[config.mk]
export PLATFORM = ihp-sg13g2
export DESIGN_NAME = terminate_issue_queue
export DESIGN_NICKNAME = d
export VERILOG_FILES = /design/src/rtl/terminate_issue_queue_pkg.sv /design/src/rtl/terminate_issue_queue_entry.sv /design/src/rtl/terminate_issue_queue.sv
export SDC_FILE = /design/constraint.sdc
export NUM_CORES = 1
export LEC_CHECK = 0
export CAP_MARGIN = 0
export CORE_MARGIN = 17
export CORE_UTILIZATION = 55
export DETAILED_ROUTE_END_ITERATION = 16
export DONT_BUFFER_PORTS = 1
export GPL_TIMING_DRIVEN = 0
export PLACE_DENSITY = 0.83
export SYNTH_ARGS = -nofsm -noshare
export SYNTH_HDL_FRONTEND = slang
export SYNTH_SLANG_ARGS = --single-unit
[constraint.sdc]
create_clock -name clk -period 12.8 [get_ports clk]
set_input_delay 1.92 -clock clk [delete_from_list [all_inputs] [get_ports clk]]
set_output_delay 1.92 -clock clk [all_outputs]
set_load 0.05 [all_outputs]
[src/rtl/terminate_issue_queue_pkg.sv]
// Shared types and constants for the terminate issue queue.
package terminate_issue_queue_pkg;

    // Width of a physical-register or flag-group tag.
    localparam int TIQ_TAG_W = 6;

    // Opcode bit 0 selects the terminate flavour.
    localparam logic OP_SEL_IMM_ADD     = 1'b1;
    localparam logic OP_SEL_COND_OFFSET = 1'b0;

    // Payload carried by every queue slot. Widths are 4/8/4/16/8.
    typedef struct packed {
        logic [3:0]  opcode;
        logic [7:0]  offset;
        logic [3:0]  immediate;
        logic [15:0] base_val;
        logic [7:0]  flag_val;
    } tiq_fields_t;

    // True when the opcode requests the immediate-add flavour.
    function automatic logic is_imm_add(input logic [3:0] op);
        return op[0] == OP_SEL_IMM_ADD;
    endfunction

endpackage

[src/rtl/terminate_issue_queue_entry.sv]
// One issue-queue slot: payload storage, operand wakeup and ready logic.
module tiq_entry
    import terminate_issue_queue_pkg::*;
#(
    parameter int TAG_W = TIQ_TAG_W
) (
    input  logic              clk,
    input  logic              rst,
    input  logic              i_flush,
    input  logic              i_write,
    input  logic              i_clear,
    input  tiq_fields_t       i_fields,
    input  logic              i_base_ready,
    input  logic [TAG_W-1:0]  i_base_tag,
    input  logic              i_flag_ready,
    input  logic [TAG_W-1:0]  i_flag_tag,
    input  logic              i_reg_wake_valid,
    input  logic [TAG_W-1:0]  i_reg_wake_tag,
    input  logic [15:0]       i_reg_wake_data,
    input  logic              i_flag_wake_valid,
    input  logic [TAG_W-1:0]  i_flag_wake_tag,
    input  logic [7:0]        i_flag_wake_data,
    output logic              o_valid,
    output logic              o_ready,
    output tiq_fields_t       o_fields
);

    logic              r_valid;
    logic              r_base_rdy;
    logic              r_flag_rdy;
    logic [TAG_W-1:0]  r_base_tag;
    logic [TAG_W-1:0]  r_flag_tag;
    tiq_fields_t       r_fields;

    // A broadcast in the enqueue cycle is caught here, otherwise it would be missed.
    logic w_enq_base_hit;
    logic w_enq_flag_hit;
    logic w_res_base_hit;
    logic w_res_flag_hit;

    assign w_enq_base_hit = ~i_base_ready & i_reg_wake_valid  & (i_reg_wake_tag  == i_base_tag);
    assign w_enq_flag_hit = ~i_flag_ready & i_flag_wake_valid & (i_flag_wake_tag == i_flag_tag);
    // Only waiting operands listen; ready ones keep their captured value.
    assign w_res_base_hit = r_valid & ~r_base_rdy & i_reg_wake_valid  & (i_reg_wake_tag  == r_base_tag);
    assign w_res_flag_hit = r_valid & ~r_flag_rdy & i_flag_wake_valid & (i_flag_wake_tag == r_flag_tag);

    // Slot state: flush beats write, write beats pop/wakeup.
    always_ff @(posedge clk or posedge rst) begin
        if (rst) begin
            r_valid    <= 1'b0;
            r_base_rdy <= 1'b0;
            r_flag_rdy <= 1'b0;
            r_base_tag <= '0;
            r_flag_tag <= '0;
            r_fields   <= '0;
        end else if (i_flush) begin
            r_valid <= 1'b0;
        end else if (i_write) begin
            r_valid    <= 1'b1;
            r_fields   <= i_fields;
            r_base_tag <= i_base_tag;
            r_flag_tag <= i_flag_tag;
            r_base_rdy <= i_base_ready | w_enq_base_hit;
            r_flag_rdy <= i_flag_ready | w_enq_flag_hit;
            if (w_enq_base_hit) r_fields.base_val <= i_reg_wake_data;
            if (w_enq_flag_hit) r_fields.flag_val <= i_flag_wake_data;
        end else begin
            if (i_clear) r_valid <= 1'b0;
            if (w_res_base_hit) begin
                r_base_rdy        <= 1'b1;
                r_fields.base_val <= i_reg_wake_data;
            end
            if (w_res_flag_hit) begin
                r_flag_rdy        <= 1'b1;
                r_fields.flag_val <= i_flag_wake_data;
            end
        end
    end

    assign o_valid  = r_valid;
    assign o_ready  = r_base_rdy & r_flag_rdy;
    assign o_fields = r_fields;

endmodule

[src/rtl/terminate_issue_queue.sv]
// In-order issue queue feeding the terminate (branch-resolution) pipeline.
module terminate_issue_queue
    import terminate_issue_queue_pkg::*;
#(
    parameter int DEPTH = 4,
    parameter int TAG_W = TIQ_TAG_W,
    parameter int PTR_W = 2
) (
    input  logic              clk,
    input  logic              rst,
    input  logic              enq_valid,
    output logic              enq_ready,
    input  logic [3:0]        enq_opcode,
    input  logic [7:0]        enq_offset,
    input  logic [3:0]        enq_immediate,
    input  logic              enq_base_ready,
    input  logic [TAG_W-1:0]  enq_base_tag,
    input  logic [15:0]       enq_base_val,
    input  logic              enq_flag_ready,
    input  logic [TAG_W-1:0]  enq_flag_tag,
    input  logic [7:0]        enq_flag_val,
    input  logic              reg_wake_valid,
    input  logic [TAG_W-1:0]  reg_wake_tag,
    input  logic [15:0]       reg_wake_data,
    input  logic              flag_wake_valid,
    input  logic [TAG_W-1:0]  flag_wake_tag,
    input  logic [7:0]        flag_wake_data,
    input  logic              flush,
    output logic              instr_valid,
    input  logic              instr_ready,
    output logic [3:0]        opcode,
    output logic [15:0]       reg_base_val,
    output logic [7:0]        flag_vals,
    output logic [7:0]        offset,
    output logic [3:0]        immediate,
    output logic              empty
);

    localparam logic [PTR_W:0] FULL_COUNT = (PTR_W+1)'(DEPTH);

    logic [PTR_W-1:0] r_head;
    logic [PTR_W-1:0] r_tail;
    logic [PTR_W:0]   r_count;

    logic             w_enq;
    logic             w_pop;
    tiq_fields_t      w_enq_fields;
    tiq_fields_t      w_head_fields;
    logic             w_valid  [DEPTH];
    logic             w_ready  [DEPTH];
    tiq_fields_t      w_fields [DEPTH];

    assign enq_ready    = (r_count != FULL_COUNT);
    assign empty        = (r_count == '0);
    assign w_enq        = enq_valid & enq_ready & ~flush;
    assign instr_valid  = w_valid[r_head] & w_ready[r_head] & ~flush;
    assign w_pop        = instr_valid & instr_ready;

    assign w_enq_fields = '{opcode:    enq_opcode,
                            offset:    enq_offset,
                            immediate: enq_immediate,
                            base_val:  enq_base_val,
                            flag_val:  enq_flag_val};

    genvar gi;
    generate
        for (gi = 0; gi < DEPTH; gi++) begin : g_slot
            tiq_entry #(.TAG_W(TAG_W)) u_entry (
                .clk               (clk),
                .rst               (rst),
                .i_flush           (flush),
                .i_write           (w_enq && (r_tail == PTR_W'(gi))),
                .i_clear           (w_pop && (r_head == PTR_W'(gi))),
                .i_fields          (w_enq_fields),
                .i_base_ready      (enq_base_ready),
                .i_base_tag        (enq_base_tag),
                .i_flag_ready      (enq_flag_ready),
                .i_flag_tag        (enq_flag_tag),
                .i_reg_wake_valid  (reg_wake_valid),
                .i_reg_wake_tag    (reg_wake_tag),
                .i_reg_wake_data   (reg_wake_data),
                .i_flag_wake_valid (flag_wake_valid),
                .i_flag_wake_tag   (flag_wake_tag),
                .i_flag_wake_data  (flag_wake_data),
                .o_valid           (w_valid[gi]),
                .o_ready           (w_ready[gi]),
                .o_fields          (w_fields[gi])
            );
        end
    endgenerate

    // Data outputs always expose the head slot, issued or not.
    assign w_head_fields = w_fields[r_head];
    assign opcode        = w_head_fields.opcode;
    assign reg_base_val  = w_head_fields.base_val;
    assign flag_vals     = w_head_fields.flag_val;
    assign offset        = w_head_fields.offset;
    assign immediate     = w_head_fields.immediate;

    // Pointer and occupancy bookkeeping; flush rewinds everything to slot 0.
    always_ff @(posedge clk or posedge rst) begin
        if (rst) begin
            r_head  <= '0;
            r_tail  <= '0;
            r_count <= '0;
        end else if (flush) begin
            r_head  <= '0;
            r_tail  <= '0;
            r_count <= '0;
        end else begin
            if (w_enq) r_tail <= r_tail + 1'b1;
            if (w_pop) r_head <= r_head + 1'b1;
            case ({w_enq, w_pop})
                2'b10:   r_count <= r_count + 1'b1;
                2'b01:   r_count <= r_count - 1'b1;
                default: r_count <= r_count;
            endcase
        end
    end

endmodule

* Word-level counts from Yosys, hierarchy flattened *
Cells that the tools add are included.

word-level totals
  bits in registers = 227
  output and inout port bits = 43
  logic and storage cells = 213

operators by class
  muxes and demuxes = 57
  magnitude comparators = 1
  reduce and logical (&&, ||, !) cells = 38
  equal/unequal tests = 19
  add/subtract/negate cells = 4
  bitwise gates (word level) = 51

operators with widths
  kind                 number
  $mux 24              4
  $bmux 40 s2          1
  $mux 16              5
  $mux 40              2
  $eq 6x6->1           10
  $mux 8               5
  $and 1x1->1          37
  $mux 1               32
  $reduce_and 2->1     12
  $reduce_bool 2->1    10
  $reduce_bool 3->1    5
  $not 1->1            11
  $eq 2x2->1 const B   5
  $logic_and 1x1->1    8
  $mux 2               4
  $eq 2x1->1 const B   3
  $pmux 3 s2           1
  $add 2x1->2 const B  2
  $bmux 1 s2           2
  $logic_not 2->1      2
  $add 3x1->3 const B  1
  $ge 3x3->1 const B   1
  $logic_not 3->1      1
  $mux 3               1
  other kinds (4)      5

* Longest topological paths before layout *
  depth in word-level cells = 11
  depth in mapped cells = 10
  depth with buffers taken out = 6

* By module *
From an unflattened synthesis, not the netlist that was laid out.

unflattened totals
  cells, all modules = 1231
  area total of the unflattened synthesis = 23599.7 um^2

by module, submodules not included
  module                 area each (um^2)  instances  cells an instance
  tiq_entry              5252.7            4          279
  terminate_issue_queue  2589.1            1          115

* Worst setup path before layout *
OpenSTA, ideal clock, no wires.

  kind = in2out
  start point = in flush
  end point = out instr_valid
  arrival time = 2.469 ns
  required time = 10.880 ns
  stages on the path = 3
  path slack = 8.411 ns
  path buffers = 2
  path through = buf_8 -> buf_1 -> nor2_1

between the ends
  longest elaborated chain between the ends = 2

RTL lines
  item                 line                         source
  start: declaration   terminate_issue_queue.sv:28  input logic flush,
  $not 1->1 (no line)  -
  $and 1x1->1          terminate_issue_queue.sv:56  assign instr_valid = w_valid[r_head] & w_ready[r_head] & ~flush;
  end: declaration     terminate_issue_queue.sv:29  output logic instr_valid,

Every way passes these cells.

* Worst setup path after layout *
Same ends and word-level chain as after synthesis.

==> flow_summary.ini <==
[run_status]
run_status = completed

[final_layout]
fillerInstances = 1721
core_occupancy_in_the_finished_layout = 0.620
area_growth_pct = 11.0
nets = 1131
area_of_all_sequential_standard_cells_um2 = 11100
post_route_cells_drive_above_1_share = 0.119
n_antenna_cell = 0
multi_input_area_um2 = 8530
final-instance-count-excl-fill = 1036

[timing]
slew_violations = 0
period_needed_ns = 4.82
final.setup.tns_ns = 0
post-route-period-util = 0.377
timing.hold.ws_ns = 0.309
fin_worst_skew_ns = 0.00653
tightest_slew_ns = 0.544
min_setup_slack_post_route_ns = 7.98
fmax_ghz = 0.207
drv_fanout = 0
report.final.setup_viol = 0
final_number_of_hold_violating_endpoints = 0
worst_slew_margin_rel = 0.783
rsz0062_at_grt = no

[detailed_routing]
metal4RoutedLength_um = 1590
first_iter_violations = 479
vias = 7734
postRouteAntennaNets = 0
wire_per_inst_um = 41.3
routed_length_on_metal2_um = 21800
finalWirelength_um = 42700
drc_errors = 0
firstDrtPassIters = 4
route.detailed.vias_per_inst = 7.47
metal3WireLength_um = 19300

[worst_setup_path]
crit_path_start_kind = primary input
worstPathRequired_ns = 10.88
worst_ep_arrival_time_ns = 2.90
timing.setup.critical_path_class = primary input to primary output
regToRegStartpoint = r_count[2]
critPathCaptureType = primary output
critPathMaxFanout = 8
crit_path_cell_trace = buf_8 > buf_1 > buf_1 > buf_1 > nor2_1
crit_top_cell = sg13g2_buf_1
worst_path_top_cell_family_by_delay = buffers and inverters
cp-startpoint = flush
cp.buffers_inverters = 4
worst_path_largest_cell_delay_ns = 0.46
slowest_stage = sg13g2_nor2_1

[floorplanning]
floorplan.core_area_um2 = 37500
tapcell.inserted = 0
die_span_in_y_um = 229
boundaryPins = 140
die-area_um2 = 52500
initial_utilization = 0.559
placementRows = 51
chipWidth_um = 229

[synth]
synthesis.area_um2 = 20900
syn-instance-count = 913
register_area_share_after_synthesis = 0.531
postSynthRegisterBits = 227
synthFlopType = sg13g2_dfrbpq_1
synth.top_cells.by_area = sg13g2_dfrbpq_1, sg13g2_mux2_1, sg13g2_mux4_1
synth.top_cell.area_share = 0.531
distinct_cells_synth = 37
yosys_warnings = 1
synthesis.area_per_instance_um2 = 22.9
synth.net_count = 1010
synth_top_area_cell = sg13g2_dfrbpq_1

[cts]
clock_tree_from_tritoncts = built
post-cts-setup-buffers = 0
clkSinkCount = 227
cts_buffers = 38
h-tree-depth = 3
clockRootBuffer = sg13g2_buf_8
post_cts_hold_buffer_count = 0
cts-root-to-sink-buffers = 3
clkLatencyLatePin_ns = 0.29
cts-resized-gates = 0
clk_transition_reported_paths_ns = 0.02

[pwr]
clockPowerShare = 0.277
switching_share = 0.203
power_density_nw_per_um2 = 99.4
seq_power_share = 0.577
pwr-share-comb = 0.146
peakVddDrop_v = 0.00119
power.leakage_nw = 1080
cellInternalPower_mw = 1.84
power.switching_mw = 0.469

[job]
max-cap-violations = 0

[global_routing]
grt_pass1_wl_um = 63600
initial_antenna_violation_count = 0
groute.usage.overall = 0.107
grt_start_max_net_pins = 9
via_count_of_the_first_global_routing_pass = 8139
grt-ovfl-total = 0

[place]
pre_cts_slack_ns = 7.96
gp_routability_congestion = 0.518
hpwl_um = 32600
placed_cells_incl_taps = 994
port_buffers = 0

[min_path]
hp-start = g_slot[2].u_entry.r_base_rdy
path_type_of_the_worst_min_delay_path = register to register
==> power by group through the flow <==
| stage | registers (mW) | logic, mW | clock network (mW) |
|---|---|---|---|
| global route | 1.35 | 0.363 | 0.665 |
| floorplan | 1.32 | 0.287 | 0 |
| finish | 1.33 | 0.337 | 0.641 |
| CTS | 1.33 | 0.338 | 0.640 |
| detailed placement | 1.34 | 0.336 | 0 |
| global placement | 1.35 | 0.321 | 0 |
==> registers in the layout (all words and copies together), names as in the netlist <==
register / cells
r_tail: 2
r_head: 2
g_slot.u_entry.o_valid: 4
g_slot.u_entry.r_base_tag: 24
g_slot.u_entry.r_base_rdy: 4
g_slot.u_entry.r_flag_rdy: 4
r_count: 3
g_slot.u_entry.o_fields: 160
g_slot.u_entry.r_flag_tag: 24
==> layout by cell type (no fill, tap or decap), drive strengths merged, types with 2 or more instances in the layout <==
cell / n
nand3b: 6
mux4: 40
a21oi: 14
nor3: 12
and2: 9
inv: 47
nand4: 7
nand2: 27
nor2b: 4
a22oi: 52
or2: 4
nor4: 10
nand2b: 16
o21ai: 58
mux2: 179
nor2: 36
a221oi: 11
xor2: 33
xnor2: 33
nand3: 14
dfrbpq: 227
or4: 2
buf: 193
==> final timing paths <==
check | end | slack [ns] | cells past startpoint
worst max-delay path | instr_valid | 7.98 | 5
worst min-delay path | g_slot[2].u_entry.r_base_rdy | 0.31 | 2
worst max register to register | g_slot[2].u_entry.o_fields[9] | 10.66 | 12
worst min register to register | g_slot[2].u_entry.r_base_rdy | 0.31 | 2
max in group asynchronous | g_slot[0].u_entry.o_fields[7] | 9.81 | 6
min in group asynchronous | g_slot[3].u_entry.o_fields[15] | 2.18 | 3
==> layer usage <==
metal,GRT usage,share of wire
Metal4,0.00490,0.037
Metal2,0.256,0.51
Metal3,0.174,0.45
Metal5,0,0.00056
==> area by class of cell <==
class,count,share of cell area
plain buffers,70,0.0433
clock buffers,42,0.0735
inverters,47,0.0123
multi-input cells,569,0.367
flip-flops and latches,227,0.479
repair buffers,81,0.0253
==> cells by family after synthesis <==
logic type             Yosys count  share of synthesized area
XOR/XNOR                        66                     0.0458
buffers and inverters          117                     0.0616
AND/OR/NAND/NOR                149                     0.0659
multiplexers                   219                      0.228
AO/OA/AOI/OAI                  135                     0.0673
flip-flops                     227                      0.531
==> tightest hold or removal path: cells and delay by family (launching register included) <==
| kind | cells | cell delay [ns] |
|---|---|---|
| flops | 1 | 0.19 |
| buf+inv | 1 | 0.04 |
| compound gates | 1 | 0.04 |
==> cell usage after synthesis, types with 2 or more instances <==
library cell,number
sg13g2_a21oi_1,8
sg13g2_a21oi_2,6
sg13g2_a221oi_1,11
sg13g2_a22oi_1,52
sg13g2_and2_1,9
sg13g2_buf_1,15
sg13g2_buf_16,4
sg13g2_buf_2,28
sg13g2_buf_4,9
sg13g2_buf_8,14
sg13g2_dfrbpq_1,227
sg13g2_inv_1,46
sg13g2_mux2_1,173
sg13g2_mux2_2,6
sg13g2_mux4_1,40
sg13g2_nand2_1,26
sg13g2_nand2b_1,16
sg13g2_nand3_1,14
sg13g2_nand3b_1,6
sg13g2_nand4_1,7
sg13g2_nor2_1,30
sg13g2_nor2_2,6
sg13g2_nor2b_1,4
sg13g2_nor3_1,11
sg13g2_nor4_1,7
sg13g2_nor4_2,3
sg13g2_o21ai_1,58
sg13g2_or2_1,3
sg13g2_or4_1,2
sg13g2_xnor2_1,33
sg13g2_xor2_1,33
==> through the flow <==
step	power [mW]	cell area (µm²)
detailed placement	1.67	21500
global placement	1.67	20900
global route	2.37	23200
CTS	2.31	23200
finish	2.31	23200
floorplan	1.61	20900
No activity file was read; power rests on OpenSTA's default activity.
